### config.mk
export PLATFORM = asap7
export DESIGN_NAME = bram_fifo
export DESIGN_NICKNAME = d
export VERILOG_FILES = /design/src/rtl/mem_pkg.sv /design/src/rtl/bram_block.sv /design/src/rtl/bram_fifo.sv
export SDC_FILE = /design/constraint.sdc
export NUM_CORES = 1
export LEC_CHECK = 0
export BUFFER_PORTS_ARGS = -buffer_cell BUFx3_ASAP7_75t_R
export CAP_MARGIN = 40
export CORE_MARGIN = 1.5
export CORE_UTILIZATION = 25
export CORNER = BC
export DETAILED_ROUTE_END_ITERATION = 7
export PLACE_DENSITY_LB_ADDON = 0.08
export SETUP_SLACK_MARGIN = 40.0
export SYNTH_ARGS = -nofsm -noshare
export SYNTH_HDL_FRONTEND = slang
export SYNTH_SLANG_ARGS = --single-unit
### constraint.sdc
# times in ps, capacitances in fF
create_clock -name clk -period 440 [get_ports clk]
set_input_delay 44 -clock clk [delete_from_list [all_inputs] [get_ports clk]]
set_output_delay 44 -clock clk [all_outputs]
set_load 0.5 [all_outputs]
### src/rtl/mem_pkg.sv
// mem_pkg: shared constants, types and helpers for the BRAM-based buffers.
//   fifo_cnt_w(depth) : width of a FIFO occupancy count covering BRAM, the
//                       in-flight read and the output stage (0..depth+2).
//   FIFO_SKID_ENTRIES : number of entries in the FIFO output stage.
//   stage_cnt_t       : output-stage occupancy (0..2).
package mem_pkg;

  localparam int FIFO_SKID_ENTRIES = 2;

  typedef logic [1:0] stage_cnt_t;

  function automatic int fifo_cnt_w(input int depth);
    return $clog2(depth + 3);
  endfunction

endpackage

### src/rtl/bram_block.sv
// bram_block: multi-port synchronous RAM array with registered read data.
//   clk   : clock, all ports sample on the rising edge
//   we    : per-port write enable
//   addr  : per-port address
//   wdata : per-port write data
//   rdata : per-port read data, mem[addr] registered one cycle after addr
// Contents are not reset.
module bram_block #(
  parameter int NUM_PORTS = 2,
  parameter int WIDTH     = 32,
  parameter int DEPTH     = 32,
  localparam int AW       = $clog2(DEPTH)
) (
  input  logic                                clk,
  input  logic [NUM_PORTS-1:0]                we,
  input  logic [NUM_PORTS-1:0][AW-1:0]        addr,
  input  logic [NUM_PORTS-1:0][WIDTH-1:0]     wdata,
  output logic [NUM_PORTS-1:0][WIDTH-1:0]     rdata
);

  logic [WIDTH-1:0]                 mem [DEPTH];
  logic [NUM_PORTS-1:0][WIDTH-1:0]  rdata_q;

  always_ff @(posedge clk) begin
    for (int unsigned p = 0; p < NUM_PORTS; p++) begin
      if (we[p]) begin
        mem[addr[p]] <= wdata[p];
      end
      rdata_q[p] <= mem[addr[p]];
    end
  end

  assign rdata = rdata_q;

endmodule

### src/rtl/bram_fifo.sv
// bram_fifo: first-word-fall-through valid/ready FIFO on a two-port BRAM.
// Port 0 of the array writes, port 1 reads; the 1-cycle registered read is
// hidden behind a 2-entry output stage (head + skid) for full throughput.
//   clk, reset (async active-low), flush (sync clear, highest priority)
//   wr_valid / wr_ready / wr_data : producer side, wr_ready registered
//   rd_valid / rd_ready / rd_data : consumer side, rd_data = head entry
//   count : entries held in BRAM + in-flight read + output stage
// Optional macro BRAM_FIFO_BYPASS_EN: a write into a completely empty FIFO
// lands directly in the head register (latency 1 instead of 3).
module bram_fifo
  import mem_pkg::*;
#(
  parameter int WIDTH = 32,
  parameter int DEPTH = 32
) (
  input  logic                          clk,
  input  logic                          reset,
  input  logic                          flush,
  input  logic                          wr_valid,
  output logic                          wr_ready,
  input  logic [WIDTH-1:0]              wr_data,
  output logic                          rd_valid,
  input  logic                          rd_ready,
  output logic [WIDTH-1:0]              rd_data,
  output logic [fifo_cnt_w(DEPTH)-1:0]  count
);

  localparam int            AW        = $clog2(DEPTH);
  localparam int            CW        = fifo_cnt_w(DEPTH);
  localparam int            NUM_PORTS = 2;
  localparam logic [CW-1:0] DEPTH_C   = CW'(DEPTH);

  logic [AW-1:0]    wr_ptr_q, wr_ptr_d, rd_ptr_q, rd_ptr_d;
  logic [CW-1:0]    mem_cnt_q, mem_cnt_d, count_q, count_d;
  logic             pending_q, pending_d;
  stage_cnt_t       stage_cnt_q, stage_cnt_d;
  logic [WIDTH-1:0] head_q, head_d, skid_q, skid_d;
  logic             wr_ready_q, wr_ready_d, rd_valid_q, rd_valid_d;

  logic             wr_fire, pop, bypass, bram_wr, fetch;
  logic [2:0]       stage_need;
  stage_cnt_t       stage_after;

  logic [NUM_PORTS-1:0]             bram_we;
  logic [NUM_PORTS-1:0][AW-1:0]     bram_addr;
  logic [NUM_PORTS-1:0][WIDTH-1:0]  bram_wdata, bram_rdata;
  logic [WIDTH-1:0]                 port0_rdata_unused;

  always_comb begin
    wr_fire = wr_valid && wr_ready_q;
    pop     = rd_valid_q && rd_ready;
`ifdef BRAM_FIFO_BYPASS_EN
    bypass  = wr_fire && (count_q == '0) && !flush;
`else
    bypass  = 1'b0;
`endif
    bram_wr = wr_fire && !bypass && !flush;

    // Stage slots already claimed (held or in flight), minus the one a pop frees.
    stage_need = {1'b0, stage_cnt_q} + {2'b00, pending_q};
    fetch      = (mem_cnt_q != '0) && !flush &&
                 (stage_need < (3'(FIFO_SKID_ENTRIES) + {2'b00, pop}));

    wr_ptr_d  = wr_ptr_q + AW'(bram_wr);
    rd_ptr_d  = rd_ptr_q + AW'(fetch);
    mem_cnt_d = mem_cnt_q + CW'(bram_wr) - CW'(fetch);
    pending_d = fetch;

    stage_after = stage_cnt_q - stage_cnt_t'(pop);
    head_d      = head_q;
    skid_d      = skid_q;
    if (pop && (stage_cnt_q == stage_cnt_t'(FIFO_SKID_ENTRIES))) begin
      head_d = skid_q;
    end
    // Returning read data fills whichever slot is the tail after the pop.
    if (pending_q) begin
      if (stage_after == '0) begin
        head_d = bram_rdata[1];
      end else begin
        skid_d = bram_rdata[1];
      end
    end
    if (bypass) begin
      head_d = wr_data;
    end
    stage_cnt_d = stage_after + stage_cnt_t'(pending_q) + stage_cnt_t'(bypass);

    if (flush) begin
      wr_ptr_d    = '0;
      rd_ptr_d    = '0;
      mem_cnt_d   = '0;
      pending_d   = 1'b0;
      stage_cnt_d = '0;
    end

    wr_ready_d = (mem_cnt_d < DEPTH_C);
    rd_valid_d = (stage_cnt_d != '0);
    count_d    = mem_cnt_d + CW'(pending_d) + CW'(stage_cnt_d);

    bram_we       = {1'b0, bram_wr};
    bram_addr[0]  = wr_ptr_q;
    bram_addr[1]  = rd_ptr_q;
    bram_wdata[0] = wr_data;
    bram_wdata[1] = '0;
  end

  always_ff @(posedge clk or negedge reset) begin
    if (!reset) begin
      wr_ptr_q    <= '0;
      rd_ptr_q    <= '0;
      mem_cnt_q   <= '0;
      count_q     <= '0;
      pending_q   <= 1'b0;
      stage_cnt_q <= '0;
      head_q      <= '0;
      skid_q      <= '0;
      wr_ready_q  <= 1'b0;
      rd_valid_q  <= 1'b0;
    end else begin
      wr_ptr_q    <= wr_ptr_d;
      rd_ptr_q    <= rd_ptr_d;
      mem_cnt_q   <= mem_cnt_d;
      count_q     <= count_d;
      pending_q   <= pending_d;
      stage_cnt_q <= stage_cnt_d;
      head_q      <= head_d;
      skid_q      <= skid_d;
      wr_ready_q  <= wr_ready_d;
      rd_valid_q  <= rd_valid_d;
    end
  end

  bram_block #(
    .NUM_PORTS (NUM_PORTS),
    .WIDTH     (WIDTH),
    .DEPTH     (DEPTH)
  ) u_bram (
    .clk   (clk),
    .we    (bram_we),
    .addr  (bram_addr),
    .wdata (bram_wdata),
    .rdata (bram_rdata)
  );

  assign port0_rdata_unused = bram_rdata[0];

  assign wr_ready = wr_ready_q;
  assign rd_valid = rd_valid_q;
  assign rd_data  = head_q;
  assign count    = count_q;

endmodule
==> results of run 1 <==
## per-stage QoR
stage,hold WS (ps),utilization (%)
global placement,38.00,25.40
global route,8.983,26.89
detailed placement,38.13,25.41
finish,19.01,26.89
floorplan,27.10,-
CTS,0.2004,26.89
## worst min path at each step
stage	slack, ps	from	to
6_report	19	wr_data[13]	u_bram.mem[3][13]$_DFFE_PP_
5_1_grt	9	wr_data[13]	u_bram.mem[2][13]$_DFFE_PP_
4_1_cts	0.2	wr_data[18]	u_bram.mem[12][18]$_DFFE_PP_
3_5_place_dp	38	rd_data[3]$_DFF_PN0_	rd_data[3]$_DFF_PN0_
3_3_place_gp	38	rd_data[5]$_DFF_PN0_	rd_data[5]$_DFF_PN0_
2_1_floorplan	27	reset	count[0]$_DFF_PN0_
## cell usage after synthesis, drive strengths merged, types with 2 or more instances
cell	instances	area share, %
INV	519	3.0
OA22	32	0.61
AO21	1153	13
AOI211	2	0.046
XNOR2	16	0.34
OR5	3	0.046
OAI21	68	1.0
OR4	7	0.097
OA211	465	7.1
AO32	3	0.046
OA21	101	1.3
AOI21	36	0.55
OR3	220	2.5
OR2	45	0.51
XOR2	3	0.065
AND4	4	0.053
AND3	102	1.2
DFFASRHQN	91	4.5
FA	3	0.080
AND2	96	1.1
NAND2	461	5.3
NOR2	1013	12
BUF	560	5.4
DFFHQN	1056	40
## critical path: cells and delay by family, from the launching register on
family / cells / cell delay (ps)
buffers and inverters: 3 / 133
AOI/OAI and AO/OA: 1 / 16
and+or+nand+nor: 3 / 68
DFF: 1 / 85
## routing by layer
metal	part of all wire (%)	track usage (%)	up-vias	wire length [um]
M1	-	-	19700	-
M2	46	19.59	29860	10680
M3	48	16.30	1382	11180
M4	3.6	1.169	169	828
M5	1.6	0.9903	0	377
M6	0	0	0	0
M7	0	0	-	0
## layout by cell type, fill, tap and decap left out, types with 4 or more instances in the layout
| cell | synthesis | routed |
|---|---|---|
| AOI21x1 | 36 | 36 |
| INVx2 | 2 | 4 |
| XNOR2x2 | 14 | 14 |
| BUFx24 | 0 | 67 |
| NOR2x1 | 1013 | 1000 |
| OR4x1 | 5 | 4 |
| DFFASRHQNx1 | 91 | 91 |
| INVx1 | 517 | 515 |
| AND2x2 | 95 | 95 |
| NAND2x1 | 461 | 461 |
| AND3x2 | 0 | 5 |
| OR2x2 | 45 | 45 |
| DFFHQNx1 | 1056 | 1056 |
| BUFx4f | 1 | 14 |
| INVx3 | 0 | 9 |
| BUFx16f | 0 | 10 |
| OR3x1 | 219 | 219 |
| BUFx3 | 0 | 197 |
| AO21x1 | 1153 | 1153 |
| BUFx2 | 557 | 106 |
| BUFx6f | 2 | 61 |
| OA21x2 | 101 | 101 |
| TIEHIx1 | 1 | 91 |
| OA211x2 | 465 | 465 |
| NOR2x2 | 0 | 13 |
| AND3x1 | 102 | 97 |
| OAI21x1 | 68 | 68 |
| BUFx12 | 0 | 6 |
| OA22x2 | 32 | 32 |
## cell families after synthesis
logic type      count (synthesis)  synth area share [%]
compound gates               1862                 23.97
simple gates                 1953                 22.43
flops                        1147                 44.78
other cells                     1              0.005720
fa+ha+maj                       3               0.08008
xor+xnor                       19                0.4042
buf+inv                      1079                 8.336
## registers in the layout, summed over array words and instances (netlist names)
name / cells
rd_data: 32
wr_ready: 1
stage_cnt_q: 2
rd_ptr_q: 5
mem_cnt_q: 6
wr_ptr_q: 5
skid_q: 32
rd_valid: 1
pending_q: 1
u_bram.mem: 1024
u_bram.rdata: 32
count: 6
## final cells by class
class                   count  area share [%]
clock buffers             110           4.394
tie cells                  91          0.4865
inverters                 519           2.789
clock inverters            17          0.2798
well taps                 614           2.188
multi-input cells        3837           43.92
repair buffers            351           4.088
flip-flops and latches   1147           41.85
## power breakdown
part           leakage (nW)  switching (mW)  internal, mW
clock                  37.8            1.57          2.43
combinational           329            1.78          2.21
sequential              151           0.449          4.73
total                   518            3.81          9.37
==> impl_metrics.py, run 1 <==
metrics = {
    "layout": {
        "final_area_um2": 818.2,
        "final_cell_count_no_fill": 6686,
        "area_growth_pct": 6.995,
        "seqCellArea_um2": 342.4,
        "n_fill_cell": 13660,
        "multi_input_area_um2": 359.4,
        "final_layout_size_suffix_gt1_share_pct": 20.82,
        "nNetsFinal": 6056,
        "diodes": 0,
    },
    "sta": {
        "setup_violations": 0,
        "setup_ws_ps": 80.92,
        "tns_ps": 0,
        "tightestPinTransition_ps": 252.9,
        "hold_viol": 0,
        "relSlewSlack_pct": 20.97,
        "drv_slew": 0,
        "fin_crit_sh_pct": 81.61,
        "clock-skew-final_ps": 9.180,
        "rsz0062_at_grt": "no",
        "fmax_mhz": 2785,
        "min_period_ps": 359.1,
    },
    "routing": {
        "remaining_drc_errors": 0,
        "wl_per_cell_um": 3.450,
        "drtAntennaViolNets": 0,
        "drtPass1Iterations": 6,
        "vias": 51100,
        "drtIter0Drc": 1081,
        "routed_wl_mm": 23.07,
        "via_per_inst": 7.643,
    },
    "worst_setup_path": {
        "crit_top_cell": "OR3x1",
        "crit_path_end": "u_bram.rdata[41]$_DFF_P_",
        "critical_path.max_stage_delay_ps": 85,
        "critPathMaxFanout": 29,
        "worst-r2r-setup-slack_ps": 81,
        "crit_path_end_kind": "flop",
        "r2r-start": "rd_ptr_q[2]$_DFF_PN0_",
        "reg2regPathDepth": 7,
        "reg2reg_to": "u_bram.rdata[41]$_DFF_P_",
        "critical-path-slowest-cell": "DFFASRHQNx1",
        "crit_path_start": "rd_ptr_q[2]$_DFF_PN0_",
        "cp-start-kind": "flop",
        "crit_required_ps": 515,
        "critical_path_class": "reg2reg",
        "cp.arrival_ps": 434,
        "cp_cell_sequence": "INVx3, BUFx6f, BUFx3, OR3x1, AND3x1, OR3x1, OA21x2",
    },
    "pwr": {
        "powerDensity_mw_per_mm2": 16100,
        "ir_drop_v": 0.005095,
        "p_leak_nw": 517.9,
        "p_total_mw": 13.18,
    },
    "clocking": {
        "cts-root-buf": "BUFx16f",
        "path_clk_slew_ps": 19,
        "cts_buffer_depth": 3,
        "cts_resized": 0,
        "h-tree-depth": 3,
        "cts_tree": "built",
        "hold_buffers": 92,
        "numCtsBuffers": 69,
        "post-cts-setup-buffers": 0,
        "insertion_delay_ps": 82,
        "cts_sinks": 1147,
    },
    "floorplanning": {
        "die_w_um": 58.31,
        "start_util_pct": 25.13,
        "die_y_um": 58.31,
        "ioPinCount": 77,
        "rows": 204,
        "dieArea_mm2": 0.003400,
        "core_area_mm2": 0.003043,
    },
    "synthesis": {
        "syn_avg_cell_area_um2": 0.1261,
        "synth_cell_types": 37,
        "ys_seq_area_share_pct": 44.78,
        "postSynthCellCount": 6064,
        "synth_area_um2": 764.7,
        "ys_seq_elements": 1147,
        "synth_flop_cell": "DFFHQNx1",
        "ys_warn_count": 1,
        "async_flop_share_pct": 7.934,
    },
    "global_route": {
        "track_usage_pct": 7.878,
        "grt_overflow": 0,
        "grt_pass1_wl_mm": 31.82,
        "grt_pass1_vias": 45200,
        "grt_start_max_net_pins": 132,
    },
    "hold_path": {
        "hold_path_depth": 3,
        "hold_path.class": "in2reg",
    },
    "placement": {
        "placed_area_um2": 773.2,
        "hpwl_mm": 13.83,
        "port_buffers": 76,
        "pre_cts_slack_ps": 84.33,
        "dp.cells": 6467,
        "routabilityCongestion": 0.5455,
    },
    "flow_run": {
        "max-cap-violations": 0,
    },
    "outcome": {
        "status": "completed",
    },
}
No activity file was read; power rests on OpenSTA's default activity.
==> run 2: changes to the inputs <==
- ABC_AREA: unset -> 1
- clock period: 440 -> 360 ps (I/O delays scaled with it)
==> impl_metrics.py, run 2 <==
metrics = {
    "clocking": {
        "numCtsBuffers": 69,
        "cts_tree": "built",
        "h-tree-depth": 3,
        "cts_sinks": 1147,
        "cts-root-buf": "BUFx16f",
        "cts_buffer_depth": 3,
        "insertion_delay_ps": 85,
        "path_clk_slew_ps": 13,
    },
    "worst_setup_path": {
        "crit_top_cell": "AO21x1",
        "crit_path_end_kind": "flop",
        "crit_family": "compound AO/OA/AOI/OAI gates",
        "cp-start-kind": "flop",
        "critical_path.max_stage_delay_ps": 42,
        "cp.arrival_ps": 376,
        "cp_cell_sequence": "BUFx6f, BUFx6f, BUFx10, AO21x1, AO21x1, OA21x2, AO21x1, AOI21x1, OA21x2, AO21x1",
        "critical_path_class": "reg2reg",
        "crit_required_ps": 421,
        "critical-path-slowest-cell": "DFFASRHQNx1",
        "critPathBufInv": 3,
        "critPathMaxFanout": 63,
    },
    "global_route": {
        "grt_pass1_vias": 45190,
        "grt_overflow": 0,
        "grt_pass1_wl_mm": 32.78,
        "m2_usage_pct": 21.42,
        "grtUsagem4_pct": 1.232,
        "use_m3_pct": 15.81,
        "grt_start_max_net_pins": 63,
        "top_usage_layer": "M2",
        "track_usage_pct": 8.112,
    },
    "layout": {
        "largest_reg_flops": 1024,
        "final_cell_count_no_fill": 6507,
        "final_cell_mix": "OA21x2 (1695), DFFHQNx1 (1056), NAND2x1 (899), AO21x1 (490), NOR2x1 (314)",
        "seqCellArea_um2": 342.4,
        "diodes": 0,
        "layout_commonest_cell": "OA21x2",
        "n_fill_cell": 13470,
        "final_area_um2": 833.4,
        "area_growth_pct": 8.973,
        "final_layout_size_suffix_gt1_share_pct": 40.88,
        "nNetsFinal": 5880,
        "multi_input_area_um2": 373.4,
    },
    "synthesis": {
        "synth_flop_cell": "DFFHQNx1",
        "postSynthCellCount": 5725,
        "ys_seq_area_share_pct": 44.77,
        "synth_fa_ha_area_share_pct": 0.08007,
        "syn_avg_cell_area_um2": 0.1336,
        "synth_comb_area_leader": "compound AO/OA/AOI/OAI gates",
        "yosys-top-cells-area": "DFFHQNx1 (40%), OA21x2 (23%), NAND2x1 (10%)",
        "ys_warn_count": 1,
        "synth_area_um2": 764.8,
        "synth_simple_gate_area_share_pct": 15.71,
        "synth_most_common_cell": "OA21x2",
        "synth_xor_area_share_pct": 0.1697,
        "synth_cell_types": 34,
        "synth_top_cells_by_count": "OA21x2 (1695), DFFHQNx1 (1056), NAND2x1 (899), BUFx2 (511), AO21x1 (490)",
        "synth_compound_area_share_pct": 32.85,
        "async_flop_share_pct": 7.934,
        "ys_seq_elements": 1147,
        "synth_area_leader_cell": "DFFHQNx1",
        "synth.top_cell.area_share_pct": 40.26,
    },
    "floorplanning": {
        "die_w_um": 58.31,
        "die_y_um": 58.31,
        "core_area_mm2": 0.003046,
        "ioPinCount": 77,
        "rows": 204,
        "dieArea_mm2": 0.003400,
        "start_util_pct": 25.11,
    },
    "placement": {
        "placed_area_um2": 781.6,
        "hpwl_mm": 14.52,
        "dp.cells": 6227,
        "port_buffers": 76,
        "routabilityCongestion": 0.5440,
    },
    "outcome": {
        "status": "completed",
    },
    "sta": {
        "clock-skew-final_ps": 10.98,
        "hold_viol": 0,
        "drv_slew": 0,
        "tns_ps": 0,
        "min_period_ps": 314.1,
        "relSlewSlack_pct": 28.93,
        "setup_violations": 0,
        "rsz0062_at_grt": "yes",
        "fmax_mhz": 3184,
        "fin_crit_sh_pct": 87.25,
        "tightestPinTransition_ps": 227.4,
    },
    "routing": {
        "via_per_inst": 7.955,
        "vias": 51760,
        "wl_per_cell_um": 3.655,
        "remaining_drc_errors": 0,
        "drtIter0Drc": 743,
        "drtPass1Iterations": 4,
        "routed_wl_mm": 23.78,
        "drtAntennaViolNets": 0,
    },
    "pwr": {
        "ir_drop_v": 0.006323,
        "p_leak_nw": 593.5,
        "powerDensity_mw_per_mm2": 18750,
        "p_total_mw": 15.62,
    },
    "hold_path": {
        "hold_path.class": "in2reg",
    },
    "flow_run": {
        "max-cap-violations": 0,
    },
}
run 2: kinds of logic (layout without fill, tap and decap cells):
family	count (synthesis)	count (layout)
adders and majority gates	3	3
other	1	91
and+or+nand+nor	1346	1346
DFF	1147	1147
buffers and inverters	745	823
AOI/OAI and AO/OA	2475	2475
xor gates and xnor gates	8	8
run 2: power breakdown:
group	internal, mW	switching [mW]
Combinational	2.43	2.37
Clock	3.12	1.92
Sequential	5.50	0.284
run 2: final timing paths:
check,startpoint,end,slack [ps],depth (start not counted)
hold reg to reg,u_bram.rdata[57]$_DFF_P_,skid_q[25]$_DFFE_PN0P_,39,2
hold / removal,wr_valid,wr_ptr_q[0]$_DFF_PN0_,20,5
setup reg to reg,rd_ptr_q[1]$_DFF_PN0_,u_bram.rdata[41]$_DFF_P_,46,10
setup / recovery,rd_ptr_q[1]$_DFF_PN0_,u_bram.rdata[41]$_DFF_P_,46,10
max in group asynchronous,reset,count[5]$_DFF_PN0_,284,7
min in group asynchronous,reset,rd_data[25]$_DFF_PN0_,24,7
run 2: through the flow:
| step | setup slack (ps) | utilization (%) | hold WS [ps] |
|---|---|---|---|
| 2_1_floorplan | 42.44 | - | 19.10 |
| 3_3_place_gp | 24.53 | 25.64 | 44.14 |
| 3_5_place_dp | 26.86 | 25.66 | 40.30 |
| 4_1_cts | 40.42 | 27.31 | 0.07935 |
| 5_1_grt | 36.89 | 27.36 | 7.119 |
| 6_report | 45.89 | 27.36 | 19.78 |
run 2: timing repair:
item | CTS | global route
hold buffers | 138 | 0
hold endpoints to repair | 1104 | 0
gates resized for setup | 0 | 11
cloned | 0 | 1
setup buffers | 8 | 8
endpoints found under the setup margin | 2 | 25
pin swaps | 4 | 11
run 2: layer usage:
layer / wire (um) / share of wire (%)
M3: 10960 / 46
M6: 0 / 0
M2: 11570 / 49
M4: 971 / 4.1
M5: 278 / 1.2
M7: 0 / 0
run 2: worst reg2reg max path, stage delays in order, from the launching register on:
cell and delay, ps:
DFFASRHQNx1 42, BUFx6f 17, BUFx6f 16, BUFx10 18, AO21x1 99, AO21x1 18, OA21x2 14, AO21x1 17
AOI21x1 11, OA21x2 21, AO21x1 24
run 2: area by class of cell:
cell class	count	area share [%]
multi-input cells	3832	44.80
flip-flops and latches	1147	41.09
repair buffers	493	5.633
clock buffers	103	4.468
well taps	614	2.148
inverters	206	1.109
tie cells	91	0.4776
clock inverters	21	0.2747
==> run 3: changes to the inputs <==
- RECOVER_POWER: unset -> 50
==> impl_metrics.py, run 3 (synthesis gave the netlist of run 2 again) <==
metrics = {
    "worst_setup_path": {
        "crit_path_end_kind": "flop",
        "worst-r2r-setup-slack_ps": 27,
        "critical_path_class": "reg2reg",
        "crit_required_ps": 427,
        "critPathMaxFanout": 14,
        "cp.arrival_ps": 400,
        "cp-start-kind": "flop",
    },
    "routing": {
        "wl_m2_mm": 11.59,
        "drtIter0Drc": 718,
        "routed_wl_mm": 23.79,
        "vias": 51600,
        "wl_per_cell_um": 3.656,
        "drtPass1Iterations": 4,
        "routed-wl-m3_mm": 10.95,
        "wl_m4_um": 974,
        "drtAntennaViolNets": 0,
        "via_per_inst": 7.930,
        "remaining_drc_errors": 0,
    },
    "clocking": {
        "cts_tree": "built",
        "h-tree-depth": 3,
        "insertion_delay_ps": 85,
        "path_clk_slew_ps": 14,
        "numCtsBuffers": 69,
        "cts_buffer_depth": 3,
        "cts-root-buf": "BUFx16f",
        "cts_sinks": 1147,
    },
    "sta": {
        "tightestPinTransition_ps": 228.7,
        "setup_ws_ps": 27.25,
        "hold_viol": 0,
        "rsz0062_at_grt": "yes",
        "clock-skew-final_ps": 11.02,
        "fin_crit_sh_pct": 92.43,
        "relSlewSlack_pct": 28.53,
        "drv_slew": 0,
        "fin_hold_ws_ps": 23.31,
        "setup_violations": 0,
        "min_period_ps": 332.7,
        "fmax_mhz": 3005,
        "tns_ps": 0,
    },
    "global_route": {
        "grt_start_max_net_pins": 63,
        "grt_overflow": 0,
        "track_usage_pct": 8.112,
        "grt_pass1_wl_mm": 32.78,
        "grt_pass1_vias": 45190,
    },
    "layout": {
        "final_util_pct": 27.24,
        "final_cell_mix": "OA21x2 (1695), DFFHQNx1 (1056), NAND2x1 (917), AO21x1 (490), NOR2x1 (315)",
        "layout_commonest_cell": "OA21x2",
        "nNetsFinal": 5880,
        "final_cell_count_no_fill": 6507,
        "area_growth_pct": 8.480,
        "final_layout_size_suffix_gt1_share_pct": 40.51,
        "n_fill_cell": 13500,
        "final_area_um2": 829.7,
        "diodes": 0,
        "largest_reg_flops": 1024,
    },
    "pwr": {
        "p_total_mw": 15.56,
        "p_leak_nw": 586.3,
        "powerDensity_mw_per_mm2": 18760,
        "ir_drop_v": 0.006294,
    },
    "floorplanning": {
        "dieArea_mm2": 0.003400,
        "die_w_um": 58.31,
        "ioPinCount": 77,
        "die_y_um": 58.31,
        "rows": 204,
        "start_util_pct": 25.11,
        "core_area_mm2": 0.003046,
    },
    "placement": {
        "hpwl_mm": 14.52,
        "placed_area_um2": 781.6,
        "pre_cts_slack_ps": 26.86,
        "port_buffers": 76,
        "routabilityCongestion": 0.5440,
        "dp.cells": 6227,
    },
    "hold_path": {
        "hold_path.class": "in2reg",
    },
    "outcome": {
        "status": "completed",
    },
    "flow_run": {
        "max-cap-violations": 0,
    },
}
[run 3: cell types whose count changed in the layout (fill, tap and decap cells not counted), moves of 2 or more]
| cell | previous run | this run |
|---|---|---|
| BUFx6f | 83 | 72 |
| BUFx2 | 144 | 256 |
| INVx1 | 196 | 198 |
| NAND2x2 | 33 | 15 |
| BUFx3 | 265 | 165 |
| NAND2x1 | 899 | 917 |
[run 3: critical path, cell delays in order (launching register included)]
cell and delay [ps]:
DFFASRHQNx1 39, INVx1 10, AND3x1 37, BUFx2 28, AND3x1 20, BUFx2 32, NAND2x1 42, BUFx2 40
NAND2x1 20, OA21x2 18
[run 3: metal layers]
layer / global-route usage (%) / up-vias / part of all wire (%)
M4: 1.232 / 148 / 4.1
M1: - / 19300 / -
M7: 0 / - / 0
M6: 0 / 0 / 0
M2: 21.42 / 30690 / 49
M3: 15.81 / 1458 / 46
M5: 0.9189 / 0 / 1.2
[run 3: layout make-up]
| class | instances | area, um2 | area share (%) |
|---|---|---|---|
| inverters | 206 | 9.200 | 1.109 |
| well taps | 614 | 17.90 | 2.158 |
| flip-flops and latches | 1147 | 342.4 | 41.27 |
| multi-input cells | 3832 | 372.2 | 44.86 |
| clock buffers | 103 | 37.24 | 4.488 |
| tie cells | 91 | 3.980 | 0.4798 |
| repair buffers | 493 | 44.44 | 5.356 |
| clock inverters | 21 | 2.289 | 0.2759 |
[run 3: power by group]
| part | internal (mW) | switching [mW] | total (mW) | leakage [nW] |
|---|---|---|---|---|
| clock | 3.12 | 1.92 | 5.04 | 39.5 |
| combinational | 2.38 | 2.36 | 4.74 | 401 |
| sequential | 5.50 | 0.283 | 5.79 | 146 |
[run 3: path summary, 6_finish.rpt]
path | startpoint | depth (start not counted) | to
max | wr_ready$_DFF_PN0_ | 9 | u_bram.mem[28][1]$_DFFE_PP_
max reg2reg | wr_ready$_DFF_PN0_ | 9 | u_bram.mem[28][1]$_DFFE_PP_
min | wr_data[22] | 6 | u_bram.mem[23][22]$_DFFE_PP_
min in group asynchronous | reset | 7 | rd_data[11]$_DFF_PN0_
min reg2reg | u_bram.rdata[57]$_DFF_P_ | 2 | skid_q[25]$_DFFE_PN0P_
max in group asynchronous | reset | 7 | mem_cnt_q[5]$_DFF_PN0_
[run 3: repair_timing]
action | 4_1_cts | 5_1_grt
endpoints found under the setup margin | 2 | 25
endpoints found under the hold margin | 1104 | 0
pin swaps | 4 | 11
gates cloned | 0 | 1
hold buffers | 138 | 0
setup buffers | 8 | 8
resized for setup | 0 | 11
